Note: the PDK is modified. The flow below ran on IHP SG13G2 with a modified .lib file, in which the cells' delays, pin capacitances and power were randomly rescaled. The results are therefore not those of the original IHP SG13G2. The other PDK files (.lef, .gds, wire RC) are unchanged.

**src/rtl/vga_pattern_gen_if.sv**
```systemverilog
// rtl/vga_pattern_gen_if.sv - timing-in / pixel-out bundle for vga_pattern_gen
//
// Purpose: groups the raw VGA timing coming from the timing generator, the
// pattern select, and the re-aligned pixel outputs going to the VGA pins.
// Ports (signals):
//   hcount[9:0], vcount[9:0]  pixel column / line from timing generator
//   video_on                  active-video flag
//   hsync_in, vsync_in        raw syncs, active-low
//   mode[1:0]                 pattern select (taken at frame boundary)
//   hsync, vsync              syncs delayed to line up with rgb
//   rgb[2:0]                  pixel colour {r,g,b}
//   frame_tick                one-cycle pulse per frame
// Modports: master drives timing/mode (timing side), slave is the pattern stage.
interface vga_pattern_gen_if;
  logic [9:0] hcount;
  logic [9:0] vcount;
  logic       video_on;
  logic       hsync_in;
  logic       vsync_in;
  logic [1:0] mode;
  logic       hsync;
  logic       vsync;
  logic [2:0] rgb;
  logic       frame_tick;

  modport master (
    output hcount, vcount, video_on, hsync_in, vsync_in, mode,
    input  hsync, vsync, rgb, frame_tick
  );

  modport slave (
    input  hcount, vcount, video_on, hsync_in, vsync_in, mode,
    output hsync, vsync, rgb, frame_tick
  );
endinterface

```
**src/rtl/vga_pattern_gen.sv**
```systemverilog
// rtl/vga_pattern_gen.sv - VGA test-pattern source with 2-stage aligned sync path
//
// Purpose: turns raw timing into final rgb plus hsync/vsync delayed by the
// same two cycles. Patterns (mode latched at each vsync falling edge):
//   0 colour bars, 1 checkerboard, 2 bouncing box, 3 solid colour cycle.
// Ports:
//   clk25MHz  pixel clock
//   rst       asynchronous active-high reset
//   bus       vga_pattern_gen_if.slave (timing in, pixels/syncs/frame_tick out)
// Optional build macro: BORDER_EN - forces a one-pixel 111 frame on the
// outermost active rows/columns in every mode.
module vga_pattern_gen #(
  parameter int H_ACTIVE = 640,
  parameter int V_ACTIVE = 480,
  parameter int BOX_SIZE = 32,
  parameter int BOX_STEP = 2
) (
  input logic          clk25MHz,
  input logic          rst,
  vga_pattern_gen_if.slave bus
);

  localparam logic [9:0] MAX_X = 10'(H_ACTIVE - BOX_SIZE);
  localparam logic [9:0] MAX_Y = 10'(V_ACTIVE - BOX_SIZE);
  localparam int         BAR_W = H_ACTIVE / 8;

  // stage 1 copies of the raw timing
  logic [9:0] h1, v1;
  logic       von1, hs1, vs1;
  // set once any post-reset vsync sample exists, so the reset value of vs1
  // can never pair with a low vsync_in to fake a frame boundary
  logic       armed;

  // frame-rate state
  logic [1:0] mode_q;
  logic [7:0] frame_cnt;
  logic [9:0] box_x, box_y;
  logic       neg_x, neg_y;   // 1 = moving towards 0

  // stage 2 outputs
  logic       hsync_q, vsync_q, tick_q;
  logic [2:0] rgb_q;

  logic       boundary;
  logic [10:0] nxt_x, nxt_y;
  logic [2:0] bar;
  logic [2:0] pix_rgb;
  logic       in_box;

  assign boundary = armed & vs1 & ~bus.vsync_in;

  // Returns {neg_next, pos_next}; clamps at the edges instead of overshooting.
  function automatic logic [10:0] bounce(input logic [9:0] pos,
                                         input logic       neg,
                                         input logic [9:0] lim);
    logic [10:0] up;
    up = {1'b0, pos} + 11'(BOX_STEP);
    if (!neg) begin
      if (up >= {1'b0, lim}) return {1'b1, lim};
      else                   return {1'b0, up[9:0]};
    end else begin
      if (pos <= 10'(BOX_STEP)) return {1'b0, 10'd0};
      else                      return {1'b1, pos - 10'(BOX_STEP)};
    end
  endfunction

  always_comb begin
    nxt_x = bounce(box_x, neg_x, MAX_X);
    nxt_y = bounce(box_y, neg_y, MAX_Y);
  end

  always_ff @(posedge clk25MHz or posedge rst) begin
    if (rst) begin
      h1    <= '0;
      v1    <= '0;
      von1  <= 1'b0;
      hs1   <= 1'b1;
      vs1   <= 1'b1;
      armed <= 1'b0;
    end else begin
      h1    <= bus.hcount;
      v1    <= bus.vcount;
      von1  <= bus.video_on;
      hs1   <= bus.hsync_in;
      vs1   <= bus.vsync_in;
      armed <= 1'b1;
    end
  end

  always_ff @(posedge clk25MHz or posedge rst) begin
    if (rst) begin
      tick_q    <= 1'b0;
      mode_q    <= 2'd0;
      frame_cnt <= 8'd0;
      box_x     <= '0;
      box_y     <= '0;
      neg_x     <= 1'b0;
      neg_y     <= 1'b0;
    end else begin
      tick_q <= boundary;
      if (boundary) begin
        mode_q    <= bus.mode;
        frame_cnt <= frame_cnt + 8'd1;
        {neg_x, box_x} <= nxt_x;
        {neg_y, box_y} <= nxt_y;
      end
    end
  end

  // bar index by compare chain on the stage-1 column
  always_comb begin
    bar = 3'd0;
    for (int i = 1; i < 8; i++) begin
      if (h1 >= 10'(i * BAR_W)) bar = 3'(i);
    end
  end

  always_comb begin
    in_box = ({1'b0, h1} >= {1'b0, box_x}) &&
             ({1'b0, h1} <  {1'b0, box_x} + 11'(BOX_SIZE)) &&
             ({1'b0, v1} >= {1'b0, box_y}) &&
             ({1'b0, v1} <  {1'b0, box_y} + 11'(BOX_SIZE));
  end

  always_comb begin
    pix_rgb = 3'b000;
    if (von1) begin
      case (mode_q)
        // bars 111,110,011,010,101,100,001,000 reduce to inverted index bits
        2'd0:    pix_rgb = {~bar[1], ~bar[2], ~bar[0]};
        2'd1:    pix_rgb = (h1[5] ^ v1[5]) ? 3'b111 : 3'b000;
        2'd2:    pix_rgb = in_box ? 3'b111 : 3'b001;
        default: pix_rgb = frame_cnt[7:5];
      endcase
`ifdef BORDER_EN
      if (h1 == 10'd0 || h1 == 10'(H_ACTIVE - 1) ||
          v1 == 10'd0 || v1 == 10'(V_ACTIVE - 1)) begin
        pix_rgb = 3'b111;
      end
`endif
    end
  end

  always_ff @(posedge clk25MHz or posedge rst) begin
    if (rst) begin
      hsync_q <= 1'b1;
      vsync_q <= 1'b1;
      rgb_q   <= 3'b000;
    end else begin
      hsync_q <= hs1;
      vsync_q <= vs1;
      rgb_q   <= pix_rgb;
    end
  end

  assign bus.hsync      = hsync_q;
  assign bus.vsync      = vsync_q;
  assign bus.rgb        = rgb_q;
  assign bus.frame_tick = tick_q;

endmodule

```
**src/flat_wrapper.sv**
```systemverilog
// flat-port wrapper written by rule: the top's interface ports become plain ports
module vga_pattern_gen_flat 
#(
  parameter int H_ACTIVE = 640,
  parameter int V_ACTIVE = 480,
  parameter int BOX_SIZE = 32,
  parameter int BOX_STEP = 2
)
  (clk25MHz, rst, bus_hcount, bus_vcount, bus_video_on, bus_hsync_in, bus_vsync_in, bus_mode, bus_hsync, bus_vsync, bus_rgb, bus_frame_tick);
  vga_pattern_gen_if bus_i ();
  input logic clk25MHz;
  input logic rst;
  input wire logic [$bits(bus_i.hcount)-1:0] bus_hcount;
  input wire logic [$bits(bus_i.vcount)-1:0] bus_vcount;
  input wire logic [$bits(bus_i.video_on)-1:0] bus_video_on;
  input wire logic [$bits(bus_i.hsync_in)-1:0] bus_hsync_in;
  input wire logic [$bits(bus_i.vsync_in)-1:0] bus_vsync_in;
  input wire logic [$bits(bus_i.mode)-1:0] bus_mode;
  output wire logic [$bits(bus_i.hsync)-1:0] bus_hsync;
  output wire logic [$bits(bus_i.vsync)-1:0] bus_vsync;
  output wire logic [$bits(bus_i.rgb)-1:0] bus_rgb;
  output wire logic [$bits(bus_i.frame_tick)-1:0] bus_frame_tick;
  assign bus_i.hcount = bus_hcount;
  assign bus_i.vcount = bus_vcount;
  assign bus_i.video_on = bus_video_on;
  assign bus_i.hsync_in = bus_hsync_in;
  assign bus_i.vsync_in = bus_vsync_in;
  assign bus_i.mode = bus_mode;
  assign bus_hsync = bus_i.hsync;
  assign bus_vsync = bus_i.vsync;
  assign bus_rgb = bus_i.rgb;
  assign bus_frame_tick = bus_i.frame_tick;
  vga_pattern_gen #(.H_ACTIVE(H_ACTIVE), .V_ACTIVE(V_ACTIVE), .BOX_SIZE(BOX_SIZE), .BOX_STEP(BOX_STEP)) u_core (.clk25MHz(clk25MHz), .rst(rst), .bus(bus_i));
endmodule
```
**config.mk**
```make
export PLATFORM = ihp-sg13g2
export DESIGN_NAME = vga_pattern_gen_flat
export DESIGN_NICKNAME = d
export VERILOG_FILES = /design/src/rtl/vga_pattern_gen_if.sv /design/src/rtl/vga_pattern_gen.sv /design/src/flat_wrapper.sv
export SDC_FILE = /design/constraint.sdc
export NUM_CORES = 1
export LEC_CHECK = 0
export BUFFER_PORTS_ARGS = -buffer_cell sg13g2_buf_2
export CAP_MARGIN = 20
export CORE_ASPECT_RATIO = 1.5
export CORE_MARGIN = 18
export CORE_UTILIZATION = 46
export DETAILED_ROUTE_END_ITERATION = 12
export GPL_TIMING_DRIVEN = 0
export LIB_FILES = /design/modified/sg13g2_stdcell_typ_1p20V_25C.lib
export PLACE_DENSITY_LB_ADDON = 0.12
export SYNTH_ARGS = -nofsm -noshare
export SYNTH_HDL_FRONTEND = slang
export SYNTH_SLANG_ARGS = --single-unit
```
**constraint.sdc**
```tcl
create_clock -name clk25MHz -period 4.17 [get_ports clk25MHz]
set_clock_uncertainty 0.05 [all_clocks]
set_input_delay 0.6255 -clock clk25MHz [delete_from_list [all_inputs] [get_ports clk25MHz]]
set_output_delay 0.6255 -clock clk25MHz [all_outputs]
set_load 0.03 [all_outputs]
```
**ihp-sg13g2_excerpts/config.mk**
```make
# Some lines of ihp-sg13g2/config.mk
# The design's config.mk overrides what is set with ?=.
export DONT_USE_CELLS += \
sg13g2_lgcp_1 \
sg13g2_sighold \
sg13g2_slgcp_1 \
sg13g2_dfrbp_2
export CORE_MARGIN ?= 17.5
export PLACE_DENSITY ?= 0.65
export MIN_ROUTING_LAYER    ?= Metal2
export MAX_ROUTING_LAYER    ?= Metal5
```
**ihp-sg13g2_excerpts/tech.lef**
```lef
# Some lines of ihp-sg13g2/lef/sg13g2_tech.lef
LAYER Metal1
  TYPE ROUTING ;
  DIRECTION HORIZONTAL ;
  PITCH 0.42 ;
  WIDTH 0.16 ;
END Metal1
LAYER Metal2
  TYPE ROUTING ;
  DIRECTION VERTICAL ;
  PITCH 0.48 ;
  WIDTH 0.20 ;
END Metal2
LAYER Metal3
  TYPE ROUTING ;
  DIRECTION HORIZONTAL ;
  PITCH 0.42 ;
  WIDTH 0.20 ;
END Metal3
LAYER Metal4
  TYPE ROUTING ;
  DIRECTION VERTICAL ;
  PITCH 0.48 ;
  WIDTH 0.20 ;
END Metal4
LAYER Metal5
  TYPE ROUTING ;
  DIRECTION HORIZONTAL ;
  PITCH 0.42 ;
  WIDTH 0.20 ;
END Metal5
# Some lines of ihp-sg13g2/lef/sg13g2_stdcell.lef
SITE CoreSite
  CLASS CORE ;
  SIZE 0.48 BY 3.78 ;
END CoreSite
```
**ihp-sg13g2_excerpts/setRC.tcl**
```tcl
# Some lines of ihp-sg13g2/setRC.tcl
# Resistance in kohm and capacitance in pF, per um of wire. Final timing uses extracted values instead.
set_layer_rc -layer Metal2 -resistance 2.53519E-03 -capacitance 1.69121E-04
set_layer_rc -layer Metal3 -resistance 1.54329E-03 -capacitance 1.82832E-04
set_layer_rc -layer Metal4 -resistance 6.31424E-04 -capacitance 1.66454E-04
set_layer_rc -layer Metal5 -resistance 6.84051E-04 -capacitance 8.57431E-05
set_wire_rc -signal -resistance 2.07259E-03 -capacitance 1.73072E-04
set_wire_rc -clock -resistance 2.48603E-03 -capacitance 1.44812E-04
```
**ihp-sg13g2_excerpts/modified/cells.lib**
```liberty
/* Modified .lib (not the original IHP SG13G2 values) */
/* Excerpt of the modified library that the flow read. It holds, for a selection of cell families,
   the type with the most total area after synthesis (run 1). It also covers part of the worst setup
   path after synthesis (run 1). Delay tables are given for some arcs of that path, cut to the rows
   and columns near its slews and loads. Of an arc's conditions, only those that set its delay on
   the path are kept. The other tables are samples, cut to their first index points. Everything else
   is left out. */
/* /design/modified/sg13g2_stdcell_typ_1p20V_25C.lib (modified) */
library (sg13g2_stdcell_typ_1p20V_25C) {
  delay_model : table_lookup;
  capacitive_load_unit (1,pf);
  leakage_power_unit : "1pW";
  time_unit : "1ns";
  voltage_unit : "1V";
  nom_voltage : 1.2;
  power_lut_template (POWER_7x7ds1) {
    variable_1 : input_transition_time;
    variable_2 : total_output_net_capacitance;
  }
  lu_table_template (TIMING_DELAY_7x7ds1) {
    variable_1 : input_net_transition;
    variable_2 : total_output_net_capacitance;
  }
  power_lut_template (passive_POWER_7x1ds1) {
    variable_1 : input_transition_time;
  }
  cell (sg13g2_a21oi_1) {
    area : 9.072;
    cell_leakage_power : 120.201;
    pin (Y) {
      direction : "output";
      function : "!((A1*A2)+B1)";
      timing () {
        related_pin : "A1";
        timing_sense : negative_unate;
        timing_type : combinational;
        cell_rise (TIMING_DELAY_7x7ds1) {
          index_1 ("0.0186, 0.0966");
          index_2 ("0.001, 0.0234, 0.039");
          values ( \
            "0.0394046, 0.150111, 0.225738", \
            "0.0610242, 0.177376, 0.25336" \
          );
        }
      }
      internal_power () {
        related_pin : "B1";
        rise_power (POWER_7x7ds1) {
          index_1 ("0.0186, 0.0966");
          index_2 ("0.001, 0.0234, 0.039");
          values ( \
            "0.0014772, 0.00177194, 0.00174475", \
            "0.00143805, 0.00160801, 0.00163964" \
          );
        }
      }
    }
    pin (A1) {
      direction : "input";
      capacitance : 0.00316462;
      rise_capacitance : 0.00313522;
      fall_capacitance : 0.00319402;
    }
    pin (A2) {
      direction : "input";
      capacitance : 0.00320196;
      rise_capacitance : 0.00325061;
      fall_capacitance : 0.00315332;
    }
    pin (B1) {
      direction : "input";
      capacitance : 0.0030222;
      rise_capacitance : 0.00309624;
      fall_capacitance : 0.00294818;
    }
  }
  cell (sg13g2_and3_1) {
    area : 12.7008;
    cell_leakage_power : 168.661;
    pin (X) {
      direction : "output";
      function : "(A*B*C)";
      timing () {
        related_pin : "A";
        timing_sense : positive_unate;
        timing_type : combinational;
        cell_rise (TIMING_DELAY_7x7ds1) {
          index_1 ("0.0186, 0.0966, 0.174");
          index_2 ("0.001, 0.0234");
          values ( \
            "0.0656273, 0.120821", \
            "0.088841, 0.144407", \
            "0.10574, 0.162426" \
          );
        }
      }
    }
    pin (A) {
      direction : "input";
      capacitance : 0.00207929;
      rise_capacitance : 0.00207345;
      fall_capacitance : 0.00208512;
    }
    pin (B) {
      direction : "input";
      capacitance : 0.00206182;
      rise_capacitance : 0.00209635;
      fall_capacitance : 0.00202728;
    }
    pin (C) {
      direction : "input";
      capacitance : 0.00206843;
      rise_capacitance : 0.00211282;
      fall_capacitance : 0.00202405;
    }
  }
  cell (sg13g2_buf_1) {
    area : 7.2576;
    cell_leakage_power : 195.261;
    pin (X) {
      direction : "output";
      function : "A";
      timing () {
        related_pin : "A";
        timing_sense : positive_unate;
        timing_type : combinational;
        cell_fall (TIMING_DELAY_7x7ds1) {
          index_1 ("0.0186, 0.0966, 0.174");
          index_2 ("0.001, 0.0234, 0.039");
          values ( \
            "0.0674538, 0.1381, 0.182751", \
            "0.109416, 0.181934, 0.226669", \
            "0.134939, 0.209234, 0.254108" \
          );
        }
      }
    }
    pin (A) {
      direction : "input";
      capacitance : 0.00183335;
      rise_capacitance : 0.00185711;
      fall_capacitance : 0.00180958;
    }
  }
  cell (sg13g2_dfrbpq_1) {
    area : 48.9888;
    cell_leakage_power : 699.407;
    pin (Q) {
      direction : "output";
      function : "IQ";
      timing () {
        related_pin : "CLK";
        timing_sense : non_unate;
        timing_type : rising_edge;
        cell_rise (TIMING_DELAY_7x7ds1) {
          index_1 ("0.0186, 0.0966, 0.174");
          index_2 ("0.001, 0.0234, 0.039");
          values ( \
            "0.198516, 0.281376, 0.336387", \
            "0.246231, 0.329822, 0.38498", \
            "0.278831, 0.362268, 0.417412" \
          );
        }
      }
    }
    pin (CLK) {
      direction : "input";
      capacitance : 0.00312974;
      rise_capacitance : 0.00335537;
      fall_capacitance : 0.0028665;
      internal_power () {
        rise_power (passive_POWER_7x1ds1) {
          index_1 ("0.0186, 0.0966");
          values ( \
            "0.00751182, 0.00724914" \
          );
        }
      }
    }
    pin (D) {
      direction : "input";
      capacitance : 0.00160417;
      rise_capacitance : 0.00159277;
      fall_capacitance : 0.00161558;
    }
    pin (RESET_B) {
      direction : "input";
      capacitance : 0.00574793;
      rise_capacitance : 0.00575915;
      fall_capacitance : 0.00573857;
    }
    ff (IQ,IQN) {
      clear : "RESET_B'";
      clocked_on : "CLK";
      next_state : "D";
    }
  }
  cell (sg13g2_inv_1) {
    area : 5.4432;
    cell_leakage_power : 88.8345;
    pin (Y) {
      direction : "output";
      function : "!(A)";
      timing () {
        related_pin : "A";
        timing_sense : negative_unate;
        timing_type : combinational;
        cell_rise (TIMING_DELAY_7x7ds1) {
          index_1 ("0.0186, 0.0966");
          index_2 ("0.001, 0.0234, 0.039");
          values ( \
            "0.0207703, 0.0857459, 0.129418", \
            "0.0402317, 0.128653, 0.174065" \
          );
        }
      }
    }
    pin (A) {
      direction : "input";
      capacitance : 0.00235131;
      rise_capacitance : 0.00239374;
      fall_capacitance : 0.00230888;
    }
  }
  cell (sg13g2_mux2_1) {
    area : 18.144;
    cell_leakage_power : 325.167;
    pin (X) {
      direction : "output";
      function : "(!S*A0)+(S*A1)";
      timing () {
        related_pin : "A0";
        timing_sense : positive_unate;
        timing_type : combinational;
        cell_rise (TIMING_DELAY_7x7ds1) {
          index_1 ("0.0186, 0.0966");
          index_2 ("0.001, 0.0234, 0.039");
          values ( \
            "0.0552114, 0.104564, 0.135585", \
            "0.0800298, 0.129615, 0.160704" \
          );
        }
      }
    }
    pin (A0) {
      direction : "input";
      capacitance : 0.00283616;
      rise_capacitance : 0.00287947;
      fall_capacitance : 0.00279284;
    }
    pin (A1) {
      direction : "input";
      capacitance : 0.0029423;
      rise_capacitance : 0.00298544;
      fall_capacitance : 0.00289917;
    }
    pin (S) {
      direction : "input";
      capacitance : 0.00515132;
      rise_capacitance : 0.00519852;
      fall_capacitance : 0.00510411;
    }
  }
  cell (sg13g2_nand2_1) {
    area : 7.2576;
    pin (Y) {
      direction : "output";
      function : "!(A*B)";
      timing () {
        related_pin : "B";
        timing_sense : negative_unate;
        timing_type : combinational;
        cell_fall (TIMING_DELAY_7x7ds1) {
          index_1 ("0.0186, 0.0966");
          index_2 ("0.001, 0.0234");
          values ( \
            "0.0280487, 0.10254", \
            "0.0477555, 0.132048" \
          );
        }
      }
    }
    pin (A) {
      direction : "input";
      capacitance : 0.00279935;
      rise_capacitance : 0.00283981;
      fall_capacitance : 0.00275889;
    }
    pin (B) {
      direction : "input";
      capacitance : 0.00288878;
      rise_capacitance : 0.00300315;
      fall_capacitance : 0.00277439;
    }
  }
  cell (sg13g2_nand2b_1) {
    area : 9.072;
    cell_leakage_power : 252.091;
    pin (Y) {
      direction : "output";
      function : "!(!A_N*B)";
    }
    pin (A_N) {
      direction : "input";
      capacitance : 0.00217491;
      rise_capacitance : 0.00220394;
      fall_capacitance : 0.00214589;
    }
    pin (B) {
      direction : "input";
      capacitance : 0.00293461;
      rise_capacitance : 0.0030494;
      fall_capacitance : 0.00281983;
    }
  }
  cell (sg13g2_nor2_1) {
    area : 7.2576;
    cell_leakage_power : 92.8743;
    pin (Y) {
      direction : "output";
      function : "!(A+B)";
      timing () {
        related_pin : "A";
        timing_sense : negative_unate;
        timing_type : combinational;
        cell_rise (TIMING_DELAY_7x7ds1) {
          index_1 ("0.0186, 0.0966, 0.174");
          index_2 ("0.001, 0.0234");
          values ( \
            "0.0289441, 0.119313", \
            "0.0452713, 0.140788", \
            "0.0541429, 0.159525" \
          );
        }
      }
    }
    pin (A) {
      direction : "input";
      capacitance : 0.00258458;
      rise_capacitance : 0.00256035;
      fall_capacitance : 0.0026088;
    }
    pin (B) {
      direction : "input";
      capacitance : 0.0024812;
      rise_capacitance : 0.00254385;
      fall_capacitance : 0.00241854;
    }
  }
  cell (sg13g2_o21ai_1) {
    area : 9.072;
    cell_leakage_power : 233.018;
    pin (Y) {
      direction : "output";
      function : "!((A1+A2)*B1)";
      timing () {
        related_pin : "A1";
        timing_sense : negative_unate;
        timing_type : combinational;
        cell_rise (TIMING_DELAY_7x7ds1) {
          index_1 ("0.0966, 0.174");
          index_2 ("0.001, 0.0234, 0.039");
          values ( \
            "0.120139, 0.3226, 0.458227", \
            "0.143494, 0.357544, 0.493667" \
          );
        }
      }
      timing () {
        related_pin : "B1";
        timing_sense : negative_unate;
        timing_type : combinational;
        when : "(!A1 * A2)";
        cell_fall (TIMING_DELAY_7x7ds1) {
          index_1 ("0.0186, 0.0966, 0.174");
          index_2 ("0.001, 0.0234");
          values ( \
            "0.038471, 0.15803", \
            "0.0646616, 0.20778", \
            "0.0785692, 0.250309" \
          );
        }
      }
      internal_power () {
        related_pin : "B1";
        rise_power (POWER_7x7ds1) {
          index_1 ("0.0186, 0.0966, 0.174");
          index_2 ("0.001, 0.0234");
          values ( \
            "0.00138091, 0.00179967", \
            "0.00125586, 0.00160722", \
            "0.00137676, 0.00148926" \
          );
        }
      }
    }
    pin (A1) {
      direction : "input";
      capacitance : 0.00350641;
      rise_capacitance : 0.00360275;
      fall_capacitance : 0.00341008;
    }
    pin (A2) {
      direction : "input";
      capacitance : 0.00347422;
      rise_capacitance : 0.00366864;
      fall_capacitance : 0.00327981;
    }
    pin (B1) {
      direction : "input";
      capacitance : 0.00333802;
      rise_capacitance : 0.0034316;
      fall_capacitance : 0.00324443;
    }
  }
  cell (sg13g2_or2_1) {
    area : 9.072;
    cell_leakage_power : 163.151;
    pin (X) {
      direction : "output";
      function : "(A+B)";
      timing () {
        related_pin : "A";
        timing_sense : positive_unate;
        timing_type : combinational;
        cell_rise (TIMING_DELAY_7x7ds1) {
          index_1 ("0.0186, 0.0966");
          index_2 ("0.001, 0.0234, 0.039");
          values ( \
            "0.0546757, 0.118671, 0.160801", \
            "0.0907245, 0.155227, 0.197409" \
          );
        }
      }
    }
    pin (A) {
      direction : "input";
      capacitance : 0.00308594;
      rise_capacitance : 0.00307413;
      fall_capacitance : 0.00309774;
    }
    pin (B) {
      direction : "input";
      capacitance : 0.0028714;
      rise_capacitance : 0.0029362;
      fall_capacitance : 0.00280659;
    }
  }
  cell (sg13g2_tiehi) {
    area : 7.2576;
    cell_leakage_power : 94.0671;
    pin (L_HI) {
      direction : "output";
      function : "1";
    }
  }
  cell (sg13g2_xnor2_1) {
    area : 14.5152;
    cell_leakage_power : 190.872;
    pin (Y) {
      direction : "output";
      function : "!(A^B)";
      timing () {
        related_pin : "A";
        timing_sense : non_unate;
        timing_type : combinational;
        cell_rise (TIMING_DELAY_7x7ds1) {
          index_1 ("0.0186, 0.0966");
          index_2 ("0.001, 0.0234");
          values ( \
            "0.0473246, 0.162181", \
            "0.0712859, 0.190167" \
          );
        }
      }
    }
    pin (A) {
      direction : "input";
      capacitance : 0.00685858;
      rise_capacitance : 0.00689908;
      fall_capacitance : 0.00681809;
    }
    pin (B) {
      direction : "input";
      capacitance : 0.00620774;
      rise_capacitance : 0.00623372;
      fall_capacitance : 0.00618175;
    }
  }
}
```
(results with the modified .lib)
**After elaboration in Yosys (flattened, before gate mapping)**

Index checks and enable logic that the tools add are counted.

- Bits in registers: 62
- Input port bits: 27
- Output and inout port bits: 6
- Word-level logic and storage cells: 68

- $add $sub $neg: 7
- Magnitude comparators: 15
- Equality and inequality tests: 2
- Mux-type cells: 17
- Bitwise operators: 7
- Reductions and logical operators: 4

Operators with widths:

| cell | number |
|---|---|
| 2-to-1 mux 11 bit | 6 |
| >= comparator 10 x 9 -> 1 bit (second input constant) | 3 |
| adder 10 x 2 -> 11 bit (second input constant) | 2 |
| adder 10 x 6 -> 11 bit (second input constant) | 2 |
| < comparator 10 x 11 -> 1 bit | 2 |
| 2-to-1 mux 3 bit | 7 |
| >= comparator 10 bit | 2 |
| >= comparator 10 x 8 -> 1 bit (second input constant) | 2 |
| less-or-equal comparator 10 x 2 -> 1 bit (second input constant) | 2 |
| subtractor 10 x 2 -> 10 bit (second input constant) | 2 |
| >= comparator 11 x 10 -> 1 bit (second input constant) | 1 |
| >= comparator 11 x 9 -> 1 bit (second input constant) | 1 |
| >= comparator 10 bit (second input constant) | 1 |
| >= comparator 10 x 7 -> 1 bit (second input constant) | 1 |
| one-hot mux 3 bit (3 select lines) | 1 |
| adder 8 x 1 -> 8 bit (second input constant) | 1 |
| 2-to-1 mux 2 bit | 2 |
| NOT 1 bit | 4 |
| logical AND 1 bit | 3 |
| AND 1 bit | 2 |
| equality test 2 x 1 -> 1 bit (second input constant) | 1 |
| equality test 2 bit (second input constant) | 1 |
| logical NOT 2 bit | 1 |
| 2-to-1 mux 1 bit | 1 |
| XOR 1 bit | 1 |

**Logic depth before layout (Yosys ltp)**

Gate-level depths: netlist (run 1).

- Word-level depth: 11
- Mapped depth: 9
- Gate-level depth less buffers: 8

**Least setup slack after synthesis (run 1)**

Ideal clock, no wire load.

- Kind: input -> register
- Start: in bus_vsync_in
- End: reg u_core.neg_y
- Setup time: 0.166 ns
- Arrival: 1.309 ns
- Required time: 3.954 ns
- Path slack: 2.644 ns
- Cell stages on the path: 6
- Path buffers: 2
- Cells stage by stage: nor2_1 -> nand2_1 -> buf_1 -> buf_1 -> o21ai_1 -> o21ai_1

- Cells in the longest elaborated chain, start to end: 2

Ends and longest elaborated chain:

| element | RTL line | RTL |
|---|---|---|
| start, declared | flat_wrapper.sv:17 | `input wire logic [$bits(bus_i.vsync_in)-1:0] bus_vsync_in;` |
| NOT 1 bit | vga_pattern_gen.sv:50 | `assign boundary = armed & vs1 & ~bus.vsync_in;` |
| AND 1 bit | vga_pattern_gen.sv:50 |  |
| end signal, assigned | vga_pattern_gen.sv:105 | `{neg_y, box_y} <= nxt_y;` |
| end, declared | vga_pattern_gen.sv:38 | `logic neg_x, neg_y;` |

No other way between the ends.
A chain may end at the register's enable or synchronous reset.

**The excerpt's cells in the synthesized netlist (run 1)**

Cells by type:

| cell type | number | area (µm²) |
|---|---|---|
| dfrbpq_1 | 58 | 2841.4 |
| o21ai_1 | 48 | 435.5 |
| a21oi_1 | 34 | 308.4 |
| nand2b_1 | 25 | 226.8 |
| nor2_1 | 28 | 203.2 |
| nand2_1 | 27 | 196.0 |
| inv_1 | 25 | 136.1 |
| xnor2_1 | 8 | 116.1 |
| buf_1 | 15 | 108.9 |
| and3_1 | 6 | 76.2 |
| mux2_1 | 4 | 72.6 |
| or2_1 | 7 | 63.5 |
| tiehi | 1 | 7.3 |
| types not in the excerpt (25) | 134 | 1567.3 |
| total | 420 | 6359.1 |

**Worst setup path after synthesis (run 1), arc by arc**

Ideal clock, no wire load.

- Kind: input -> register
- Arrival at the input port: 0.6255 ns

Arc by arc:

| cell type | arc | edges | slew at the input (ns) | output load (pF) | arc delay (ns) | output arrival (ns) |
|---|---|---|---|---|---|---|
| nor2_1 | A -> Y | fall -> rise | 0.0000 | 0.0030 | 0.0330 | 0.6585 |
| nand2_1 | B -> Y | rise -> fall | 0.0315 | 0.0108 | 0.0648 | 0.7233 |
| buf_1 | A -> X | fall -> fall | 0.0591 | 0.0242 | 0.1633 | 0.8866 |
| buf_1 | A -> X | fall -> fall | 0.1058 | 0.0292 | 0.2017 | 1.0883 |
| o21ai_1 | A1 -> Y | fall -> rise | 0.1249 | 0.0034 | 0.1511 | 1.2394 |
| o21ai_1 | B1 -> Y | rise -> fall | 0.1039 | 0.0016 | 0.0700 | 1.3094 |

- Arrival: 1.3094 ns
- Required time: 3.9537 ns
- Path slack: 2.6443 ns

(results with the modified .lib)
==> metrics.md, run 1 <==
| Metric | Value |
|---|---|
| Run status | complete, but fails checks |
| Failing checks | fanout limit |
| Final setup viols | 0 |
| Largest net degree at the start of global routing | 17 |
| Core area | 13400 um2 |
| Pleak | 647 nW |
| Multi-input gate area | 3030 um2 |
| DRT iter0 DRCs | 222 |
| Minimum clock period | around 1800 ps |
| GRT overflow | 0 |
| Worst slew pin tran | between 300 and 400 ps |
| Most frequent cells in the layout | 58 x dfrbpq_1, 48 x buf_1, 48 x o21ai_1 |
| Post-CTS Resized | 0 |
| Syn nets | between 400 and 500 |
| Metal2 wire length | 6950 um |
| FF-to-FF setup slack | 2470 ps |
| Antenna Nets Post-Route | 0 |
| Fin. max-slew vios | 0 |
| Initial antenna violation count | 0 |
| TritonCTS clock tree | done |
| Number of global-route vias before repair | 3079 |
| Critical path, cell by cell | buf_2, inv_1, buf_1, buf_1, buf_1, buf_1 |
| Routed vias/inst | 6.45 |
| Total Wirelength | 12400 um |
| DR WL Metal4 | around 1000 um |
| CTS Sinks | slightly below 60 |
| CP Capture Type | async pin |
| Slowest-stage cell, CP | buf_1 |
| Fmax | 0.552 GHz |
| Fin crit share | 0.435 |
| Critical Path Start Type | primary input |
| FF+latch area | 2840 um2 |
| Post-synth top flop | dfrbpq_1 |
| Mapped Area | 6360 um2 |
| Worst skew pair latency | 350 ps |
| Pins over their fanout limit | 1 |
| Syn Area/Cell | roughly 15 um2 |
| Syn Inst Count | 420 |
| Most common cell after layout, fill and taps aside | dfrbpq_1 |
| Post-DP Area | 6870 um2 |
| CTS clk-pin slew, worst paths | 40 ps |
| Routability congestion estimate | approximately 0.46 |
| Synth top area share | 0.447 |
| CP Class | in -> async |
| Metal3 wire len | 4420 um |
| Slew margin rel. | 0.868 |
| # IOs | 33 |
| Dpl hpwl | 9660 um |
| # rows | 37 |
| Worst R2R Start | u_core.box_y[2]$_DFFE_PP0P_ |
| Final Hold Fails | 0 |
| VDD IR max | 2.66 mV |
| Capturing point of the worst reg2reg path | u_core.box_y[3]$_DFFE_PP0P_ |
| Crit-path leading delay family | buffers and inverters |
| Area grow syn2layout | 21.2% |
| Worst path max stage delay | 340 ps |
| Clk buf depth | 2 |
| Register area share after synthesis | 0.447 |
| #FFs+latches synth | 58 |
| Tap Count | 0 |
| Hold path depth | 0 |
| Tot GR Track Use | 0.0759 |
| Htree depth | 4 |
| Count of input and output buffers | 30 |
| Fin area | ~7700 um2 |
| Crit path buffers/inverters | 6 |
| Synth Warn # | 1 |
| Post-layout nets | 529 |
| Vias post-DR | 3263 |
| CTS Hold Bufs | 0 |
| Pwr dens | 217 nW/um2 |
| Die Area | 23800 um2 |
| Routed length per placed instance | roughly 25 um |
| Hold path start | u_core.hs1$_DFF_PP1_ |
| Final-layout fill cell count | around 740 |
| Die Y | 180 um |
| Initial Utilization | 0.476 |
| Final TNS setup | 0 ps |
| Post-CTS Setup Bufs | 0 |
| Library cells used by synthesis | 38 |
| Crit path max fanout | 8 |
| Setup WS pre-CTS | 1960 ps |
| Hold Path Class | reg -> reg |
| Worst Hold End | u_core.bus.hsync$_DFF_PP1_ |
| Pre-antenna DRT Iters | 4 |
| Ant. Diodes | 0 |
| Worst reg2reg path depth | 11 |
| Area leader, netlist | dfrbpq_1 |
| CTS Buf Count | 17 |
| Die W | ~130 um |
| First-pass GRT wire length | 20000 um |
| Most used cell, CP | buf_1 |
| CP Data Required Time | 4210 ps |
| Final worst slack | between 2000 and 2500 ps |
| Share of cells above drive strength 1 | 0.152 |
| Top post-synthesis cells by area | dfrbpq_1 45%, o21ai_1 6.8%, a21oi_1 4.9% |
| Max-Cap Viols | 0 |
| DRC Markers | 0 |
| RSZ-0062 raised after global routing | false |
| Root Driver | buf_8 |
| CP Data Arrival Time | 1850 ps |
## synth_stat cells, types with 4 or more instances
library cell	n
and3_1	6
xnor2_1	8
buf_4	4
nor2_1	28
buf_8	4
a21oi_1	34
or2_1	7
a221oi_1	14
nand3b_1	4
and2_1	5
inv_1	25
nand2_1	27
nor4_1	4
dfrbpq_1	58
buf_1	15
xor2_1	5
a21o_1	8
nor2b_1	22
nand3_1	12
o21ai_1	48
nand4_1	5
a22oi_1	10
nor3_1	15
nand2b_1	25
mux2_1	4
buf_2	8
## routing by layer
metal,part of all wire,global-route usage,vias to the layer above
Metal3,0.36,0.0952,169
Metal4,0.083,0.00506,0
Metal2,0.56,0.219,1422
Metal1,-,-,1672
Metal5,0,0,-
## cell families (layout without fill, tap and decap cells)
group,count (synthesis),count (layout),synth area share
flip-flops,58,58,0.447
multiplexers,5,5,0.0174
XOR/XNOR,13,13,0.0297
AND/OR/NAND/NOR,172,172,0.247
AO/OA/AOI/OAI,114,114,0.182
buffers and inverters,57,143,0.0756
other,1,1,0.00114
## cell type report
class,count,area share
Tie cell,1,0.000942
Buffer,31,0.0433
Inverter,26,0.0191
Clock buffer,23,0.109
Sequential cell,58,0.369
Multi-Input combinational cell,304,0.393
Timing Repair Buffer,63,0.0664
## metrics by stage
step	hold WS (ps)	util	cells	power, W
finish	207	0.577	506	0.00167
global route	218	0.577	506	0.00177
CTS	212	0.577	506	0.00168
detailed placement	198	0.514	483	0.00103
global placement	187	0.496	450	0.000993
floorplan	186	-	420	0.000907
## state kept, by name, indices dropped and copies added (netlist names)
| name | cells |
|---|---|
| u_core.frame_cnt | 8 |
| u_core.bus.rgb | 3 |
| u_core.armed | 1 |
| u_core.box_y | 9 |
| u_core.bus.hsync | 1 |
| u_core.bus.vsync | 1 |
| u_core.v1 | 9 |
| u_core.vs1 | 1 |
| u_core.bus.frame_tick | 1 |
| u_core.h1 | 9 |
| u_core.neg_x | 1 |
| u_core.von1 | 1 |
| u_core.mode_q | 2 |
| u_core.box_x | 9 |
| u_core.hs1 | 1 |
| u_core.neg_y | 1 |
## worst register-to-register path: stages, from the launching register on
cell,delay (ps)
dfrbpq_1,220
buf_2,120
buf_1,220
nor2_1,130
nand4_1,150
and2_1,80
buf_4,90
buf_1,190
a21oi_1,100
o21ai_1,80
nand2_1,50
o21ai_1,60
## report_power, final
part | internal [W] | switching (W) | total [W]
Sequential | 0.000585 | 0.0000305 | 0.000615
Combinational | 0.000148 | 0.000262 | 0.000410
Clock | 0.000444 | 0.000201 | 0.000645
## worst max-delay path by stage
stage               startpoint                           to  slack, ps  depth (start not counted)
floorplan                  rst       u_core.armed$_DFF_PP0_       2010                          1
global placement           rst       u_core.h1[3]$_DFF_PP0_       1520                          2
detailed placement         rst  u_core.bus.rgb[2]$_DFF_PP0_       1960                          6
CTS                        rst  u_core.bus.rgb[2]$_DFF_PP0_       2340                          6
global route               rst  u_core.bus.rgb[2]$_DFF_PP0_       2260                          6
finish                     rst  u_core.bus.rgb[2]$_DFF_PP0_       2360                          6
No activity file was read; power rests on OpenSTA's default activity.
==> run 2: changes to the inputs <==
- clock period: 4.17 -> 1.84 ns (I/O delays scaled with it)
(results with the modified .lib)
==> metrics.md, run 2 (same netlist as run 1, synthesis figures left out) <==
| Metric | Value |
|---|---|
| Run status | complete, but fails checks |
| Failing checks | fanout limit |
| Post-DP Area | 6870 um2 (unchanged) |
| Final Hold Fails | 0 (unchanged) |
| Final TNS setup | 0 ps (unchanged) |
| Tot GR Track Use | 0.0767 (+0.000804) |
| Routed vias/inst | 6.31 (-2.1%) |
| Minimum clock period | 1690 ps |
| CP Capture Type | flop |
| TritonCTS clock tree | done |
| RSZ-0062 raised after global routing | false |
| Sequential share of power | 0.366 (-0.002) |
| Pre-antenna DRT Iters | 5 (+1) |
| Antenna Nets Post-Route | 0 (unchanged) |
| Fin area | 8050 um2 (+4.5%) |
| Fin cells | 527 (+4.2%) |
| Die Y | 180 um (unchanged) |
| Clk buf depth | 2 (unchanged) |
| Share of cells above drive strength 1 | 0.148 (-0.00417) |
| Sw Ratio | 0.294 (-0.000868) |
| Largest net degree at the start of global routing | 17 (unchanged) |
| Post-layout nets | 550 (+4.0%) |
| Worst slew pin tran | 337 ps (+5.80 ps) |
| GRT overflow | 0 (unchanged) |
| Pleak | 630 nW (-2.5%) |
| First-pass GRT wire length | 20400 um (+1.7%) |
| Critical Path Start Type | flop |
| Gr busiest metal | Metal2 |
| Number of global-route vias before repair | 3163 (+2.7%) |
| Metal4 usage | 0.00506 (unchanged) |
| Slew margin rel. | 0.865 (-0.00231) |
| Worst skew pair latency | 350 ps (about the same) |
| Routed length per placed instance | 23.9 um (-2.6%) |
| Pwr dens | 472 nW/um2 (+120%) |
| Metal3 usage in global routing | 0.0965 (+0.00134) |
| # rows | 37 (unchanged) |
| Hold Path Class | in -> reg |
| CP Data Arrival Time | 1850 ps (about the same) |
| Tap Count | 0 (unchanged) |
| Most common cell after layout, fill and taps aside | dfrbpq_1 |
| DRT iter0 DRCs | 214 (-3.6%) |
| Max-Cap Viols | 0 (unchanged) |
| Htree depth | 4 (unchanged) |
| Switch Pwr | 0.00112 W (+130%) |
| Die W | 132 um (unchanged) |
| Total Wirelength | 12600 um (+1.4%) |
| DRC Markers | 0 (unchanged) |
| Clk pwr share | 0.384 (-0.002) |
| CTS Sinks | 58 (unchanged) |
| Dpl hpwl | 9660 um (unchanged) |
| Fin crit share | 0.920 |
| Final setup viols | 0 (unchanged) |
| Fmax | 0.591 GHz |
| Pins over their fanout limit | 1 (unchanged) |
| Part of the power in combinational logic | 0.250 (+0.005) |
| Core area | 13400 um2 (unchanged) |
| VDD IR max | 6.00 mV (+130%) |
| Fin. max-slew vios | 0 (unchanged) |
| Vias post-DR | 3328 (+2.0%) |
| Internal | 0.00268 W (+130%) |
| Area grow syn2layout | 26.6% |
| CP Data Required Time | 1990 ps (-2220 ps) |
| Placed cell count | 483 (unchanged) |
| Most frequent cells in the layout | 58 x dfrbpq_1, 48 x o21ai_1, 47 x buf_1 |
| Count of input and output buffers | 30 (unchanged) |
| Ant. Diodes | 0 (unchanged) |
| Root Driver | buf_8 |
| Routability congestion estimate | 0.455 (unchanged) |
| Initial antenna violation count | 0 (unchanged) |
| CTS Buf Count | 17 (unchanged) |
| Crit path max fanout | 8 (unchanged) |
| CTS clk-pin slew, worst paths | 40 ps (about the same) |
| Initial Utilization | 0.476 (unchanged) |
| Metal2 global-route usage | 0.221 (+0.00195) |
| CP Class | reg -> reg |
| Final-layout fill cell count | 702 (-4.6%) |
| Die Area | 23800 um2 (unchanged) |
| # IOs | 33 (unchanged) |
==> run 2: layout make-up <==
cell class | instances | area, um2 | share of cell area
Buffer | 31 | 334 | 0.0415
Clock buffer | 23 | 836 | 0.104
Inverter | 26 | 147 | 0.0183
Multi-Input combinational cell | 304 | 3030 | 0.376
Sequential cell | 58 | 2840 | 0.353
Tie cell | 1 | 7.26 | 0.000901
Timing Repair Buffer | 84 | 856 | 0.106
==> run 2: repair_timing <==
action	CTS	global route
hold buffers	20	1
resized for setup	0	1
endpoints found under the hold margin	20	1
setup buffers	0	0
setup endpoints to repair	0	2
==> run 2: per-layer routing <==
layer | vias to the layer above | wire (um)
Metal5 | - | 0
Metal4 | 0 | 994
Metal3 | 169 | 4460
Metal2 | 1445 | 7130
Metal1 | 1714 | -
==> run 2: stage by stage <==
| step | setup slack (ps) | power (W) | util | hold WS (ps) |
|---|---|---|---|---|
| 6_report | 147 | 0.00380 | 0.603 | 62.3 |
| 5_1_grt | 37.9 | 0.00403 | 0.603 | 28.5 |
| 4_1_cts | 148 | 0.00383 | 0.601 | 7.04 |
| 3_5_place_dp | -15.5 | 0.00233 | 0.514 | 198 |
| 3_3_place_gp | -460 | 0.00225 | 0.496 | 187 |
| 2_1_floorplan | 34.2 | 0.00206 | - | 186 |
==> run 2: final timing paths <==
path                                              from                      endpoint  slack [ps]  depth (start not counted)
min in group asynchronous                          rst        u_core.v1[6]$_DFF_PP0_         320                          3
hold reg to reg                   u_core.hs1$_DFF_PP1_    u_core.bus.hsync$_DFF_PP1_         210                          0
setup reg to reg           u_core.box_x[5]$_DFFE_PP0P_   u_core.box_x[6]$_DFFE_PP0P_         150                         11
hold / removal                             bus_mode[0]  u_core.mode_q[0]$_DFFE_PP0P_          60                          2
max in group asynchronous                          rst   u_core.bus.rgb[2]$_DFF_PP0_         380                          6
setup / recovery           u_core.box_x[5]$_DFFE_PP0P_   u_core.box_x[6]$_DFFE_PP0P_         150                         11
==> run 2: worst max-delay path, cell delays in order, from the launching register on <==
cell	delay, ps
dfrbpq_1	230
buf_8	100
buf_1	170
nor4_2	110
nand2_2	70
o21ai_1	130
buf_4	160
buf_1	220
o21ai_1	140
nand2_1	40
a221oi_1	60
nand2b_1	70
==> run 2: power groups by stage <==
stage                     Clock [W]  Combinational (W)  Sequential (W)
after global placement            0           0.000845         0.00140
after global routing        0.00155            0.00107         0.00141
final                       0.00146           0.000951         0.00139
after CTS                   0.00149           0.000944         0.00139
after detailed placement          0           0.000919         0.00141
after floorplan                   0           0.000659         0.00140
==> run 3: changes to the inputs <==
- HOLD_SLACK_MARGIN: not set -> 0.1
- RECOVER_POWER: not set -> 100
- SLEW_MARGIN: not set -> 25
(results with the modified .lib)
==> metrics.md, run 3 (same netlist as run 1, synthesis figures left out) <==
| Metric | Value |
|---|---|
| Pwr dens | 473 nW/um2 (about the same) |
| Fin cells | 529 (+0.38%) |
| DRT iter0 DRCs | 223 (+4.2%) |
| Worst path max stage delay | 230 ps (about the same) |
| Minimum clock period | 1670 ps (-19.1 ps) |
| Vias post-DR | 3353 (+0.75%) |
| CP Data Arrival Time | 1830 ps (-20 ps) |
| Pins over their fanout limit | 1 (unchanged) |
| Die W | 132 um (unchanged) |
| Final Hold Fails | 0 (unchanged) |
| Fin crit share | 0.910 (-0.0104) |
| Slew margin rel. | 0.866 (+0.000918) |
| Failing checks | fanout limit |
| Worst slew pin tran | 335 ps (-2.30 ps) |
| Crit path max fanout | 8 (unchanged) |
| Final Core Density | 0.602 (-0.00122) |
| Initial Utilization | 0.476 (unchanged) |
| Placed cell count | 483 (unchanged) |
| FF-to-FF setup slack | 170 ps (+20 ps) |
| Pleak | 628 nW (-0.27%) |
| RSZ-0062 raised after global routing | false |
| Routability congestion estimate | 0.455 (unchanged) |
| Most common cell after layout, fill and taps aside | dfrbpq_1 |
| Routed vias/inst | 6.34 (+0.37%) |
| Final-layout fill cell count | 708 (+0.85%) |
| Share of cells above drive strength 1 | 0.130 (-0.0176) |
| Final setup viols | 0 (unchanged) |
| Hold WS | 207 ps (+145 ps) |
| Post-layout nets | 552 (+0.36%) |
| Routed length per placed instance | 23.8 um (-0.24%) |
| First-pass GRT wire length | 20500 um (+0.42%) |
| DRC Markers | 0 (unchanged) |
| Die Area | 23800 um2 (unchanged) |
| Fin. max-slew vios | 0 (unchanged) |
| Antenna Nets Post-Route | 0 (unchanged) |
| Area grow syn2layout | 26.4% |
| Ant. Diodes | 0 (unchanged) |
| Worst skew pair latency | 350 ps (about the same) |
| Fmax | 0.597 GHz (+1.1%) |
| Final TNS setup | 0 ps (unchanged) |
| Root Driver | buf_8 |
| Most frequent cells in the layout | 58 x dfrbpq_1, 55 x buf_1, 48 x o21ai_1 |
| Clk buf depth | 2 (unchanged) |
| Hold Path Class | reg -> reg |
| CTS clk-pin slew, worst paths | 40 ps (about the same) |
| Tap Count | 0 (unchanged) |
| Critical Path Start Type | flop |
| CTS Sinks | 58 (unchanged) |
| CTS Buf Count | 17 (unchanged) |
| Initial antenna violation count | 0 (unchanged) |
| Die Y | 180 um (unchanged) |
| Number of global-route vias before repair | 3179 (+0.51%) |
| CP Capture Type | flop |
| TritonCTS clock tree | done |
| Largest net degree at the start of global routing | 17 (unchanged) |
| # rows | 37 (unchanged) |
| GRT overflow | 0 (unchanged) |
| # IOs | 33 (unchanged) |
| Htree depth | 4 (unchanged) |
| Run status | complete, but fails checks |
| Critical path, cell by cell | buf_8, buf_1, or2_2, o21ai_1, buf_4, buf_1, o21ai_1, nand2_1, a221oi_1, nand2b_1 |
| CP Class | reg -> reg |
| CP Data Required Time | 1990 ps (about the same) |
| Core area | 13400 um2 (unchanged) |
| Pre-antenna DRT Iters | 5 (unchanged) |
| Count of input and output buffers | 30 (unchanged) |
| Slowest-stage cell, CP | dfrbpq_1 |
| Tot GR Track Use | 0.0770 (+0.000254) |
| Total Wirelength | 12600 um (+0.14%) |
| VDD IR max | 6.09 mV (+1.5%) |
| Dpl hpwl | 9660 um (unchanged) |
| Max-Cap Viols | 0 (unchanged) |
==> run 3: cell types whose count changed in the layout (fill, tap and decap cells not counted) <==
cell	delta
buf_1	+8
buf_2	-6
buf_8	-2
dlygate4sd3_1	+2
nand2b_1	+1
nand2b_2	-1
==> run 3: layout make-up <==
class	count	area (um2)	share of cell area
Tie cell	1	7.26	0.000903
Inverter	26	147	0.0183
Multi-Input combinational cell	304	3020	0.376
Buffer	31	301	0.0375
Sequential cell	58	2840	0.354
Timing Repair Buffer	86	878	0.109
Clock buffer	23	836	0.104
==> run 3: timing repair <==
action | 4_1_cts | 5_1_grt
hold buffers | 23 | 0
setup buffers | 0 | 0
hold endpoints to repair | 23 | 0
endpoints found under the setup margin | 0 | 2
gates resized for setup | 0 | 1
==> run 3: power by group <==
group / switching, W / internal [W]
logic: 0.000598 / 0.000348
clock network: 0.000452 / 0.00101
registers: 0.0000683 / 0.00132
==> run 3: layer usage <==
metal | wire length, um | track usage | vias to the layer above
Metal1 | - | - | 1722
Metal2 | 7100 | 0.222 | 1465
Metal3 | 4500 | 0.0968 | 166
Metal4 | 1000 | 0.00506 | 0
Metal5 | 0 | 0 | -
==> run 3: per-stage QoR <==
| step | total power (W) | setup slack (ps) | instance area, um2 |
|---|---|---|---|
| CTS | 0.00383 | 148 | 8080 |
| finish | 0.00380 | 166 | 8040 |
| global placement | 0.00225 | -460 | 6630 |
| global route | 0.00403 | 37.9 | 8040 |
| floorplan | 0.00206 | 34.2 | 6360 |
| detailed placement | 0.00233 | -15.5 | 6870 |
==> run 3: worst paths after layout <==
| path | startpoint | end | cells past startpoint |
|---|---|---|---|
| hold reg to reg | u_core.hs1$_DFF_PP1_ | u_core.bus.hsync$_DFF_PP1_ | 0 |
| max in group asynchronous | rst | u_core.bus.rgb[2]$_DFF_PP0_ | 6 |
| setup / recovery | u_core.box_x[3]$_DFFE_PP0P_ | u_core.box_x[6]$_DFFE_PP0P_ | 10 |
| min in group asynchronous | rst | u_core.v1[6]$_DFF_PP0_ | 3 |
| setup reg to reg | u_core.box_x[3]$_DFFE_PP0P_ | u_core.box_x[6]$_DFFE_PP0P_ | 10 |
| hold / removal | u_core.hs1$_DFF_PP1_ | u_core.bus.hsync$_DFF_PP1_ | 0 |
==> run 3: critical path, delay by kind of cell (launching register included) <==
kind	cells	cell delay (ps)
compound gates	3	380
buf+inv	4	590
flops	1	230
simple gates	3	270
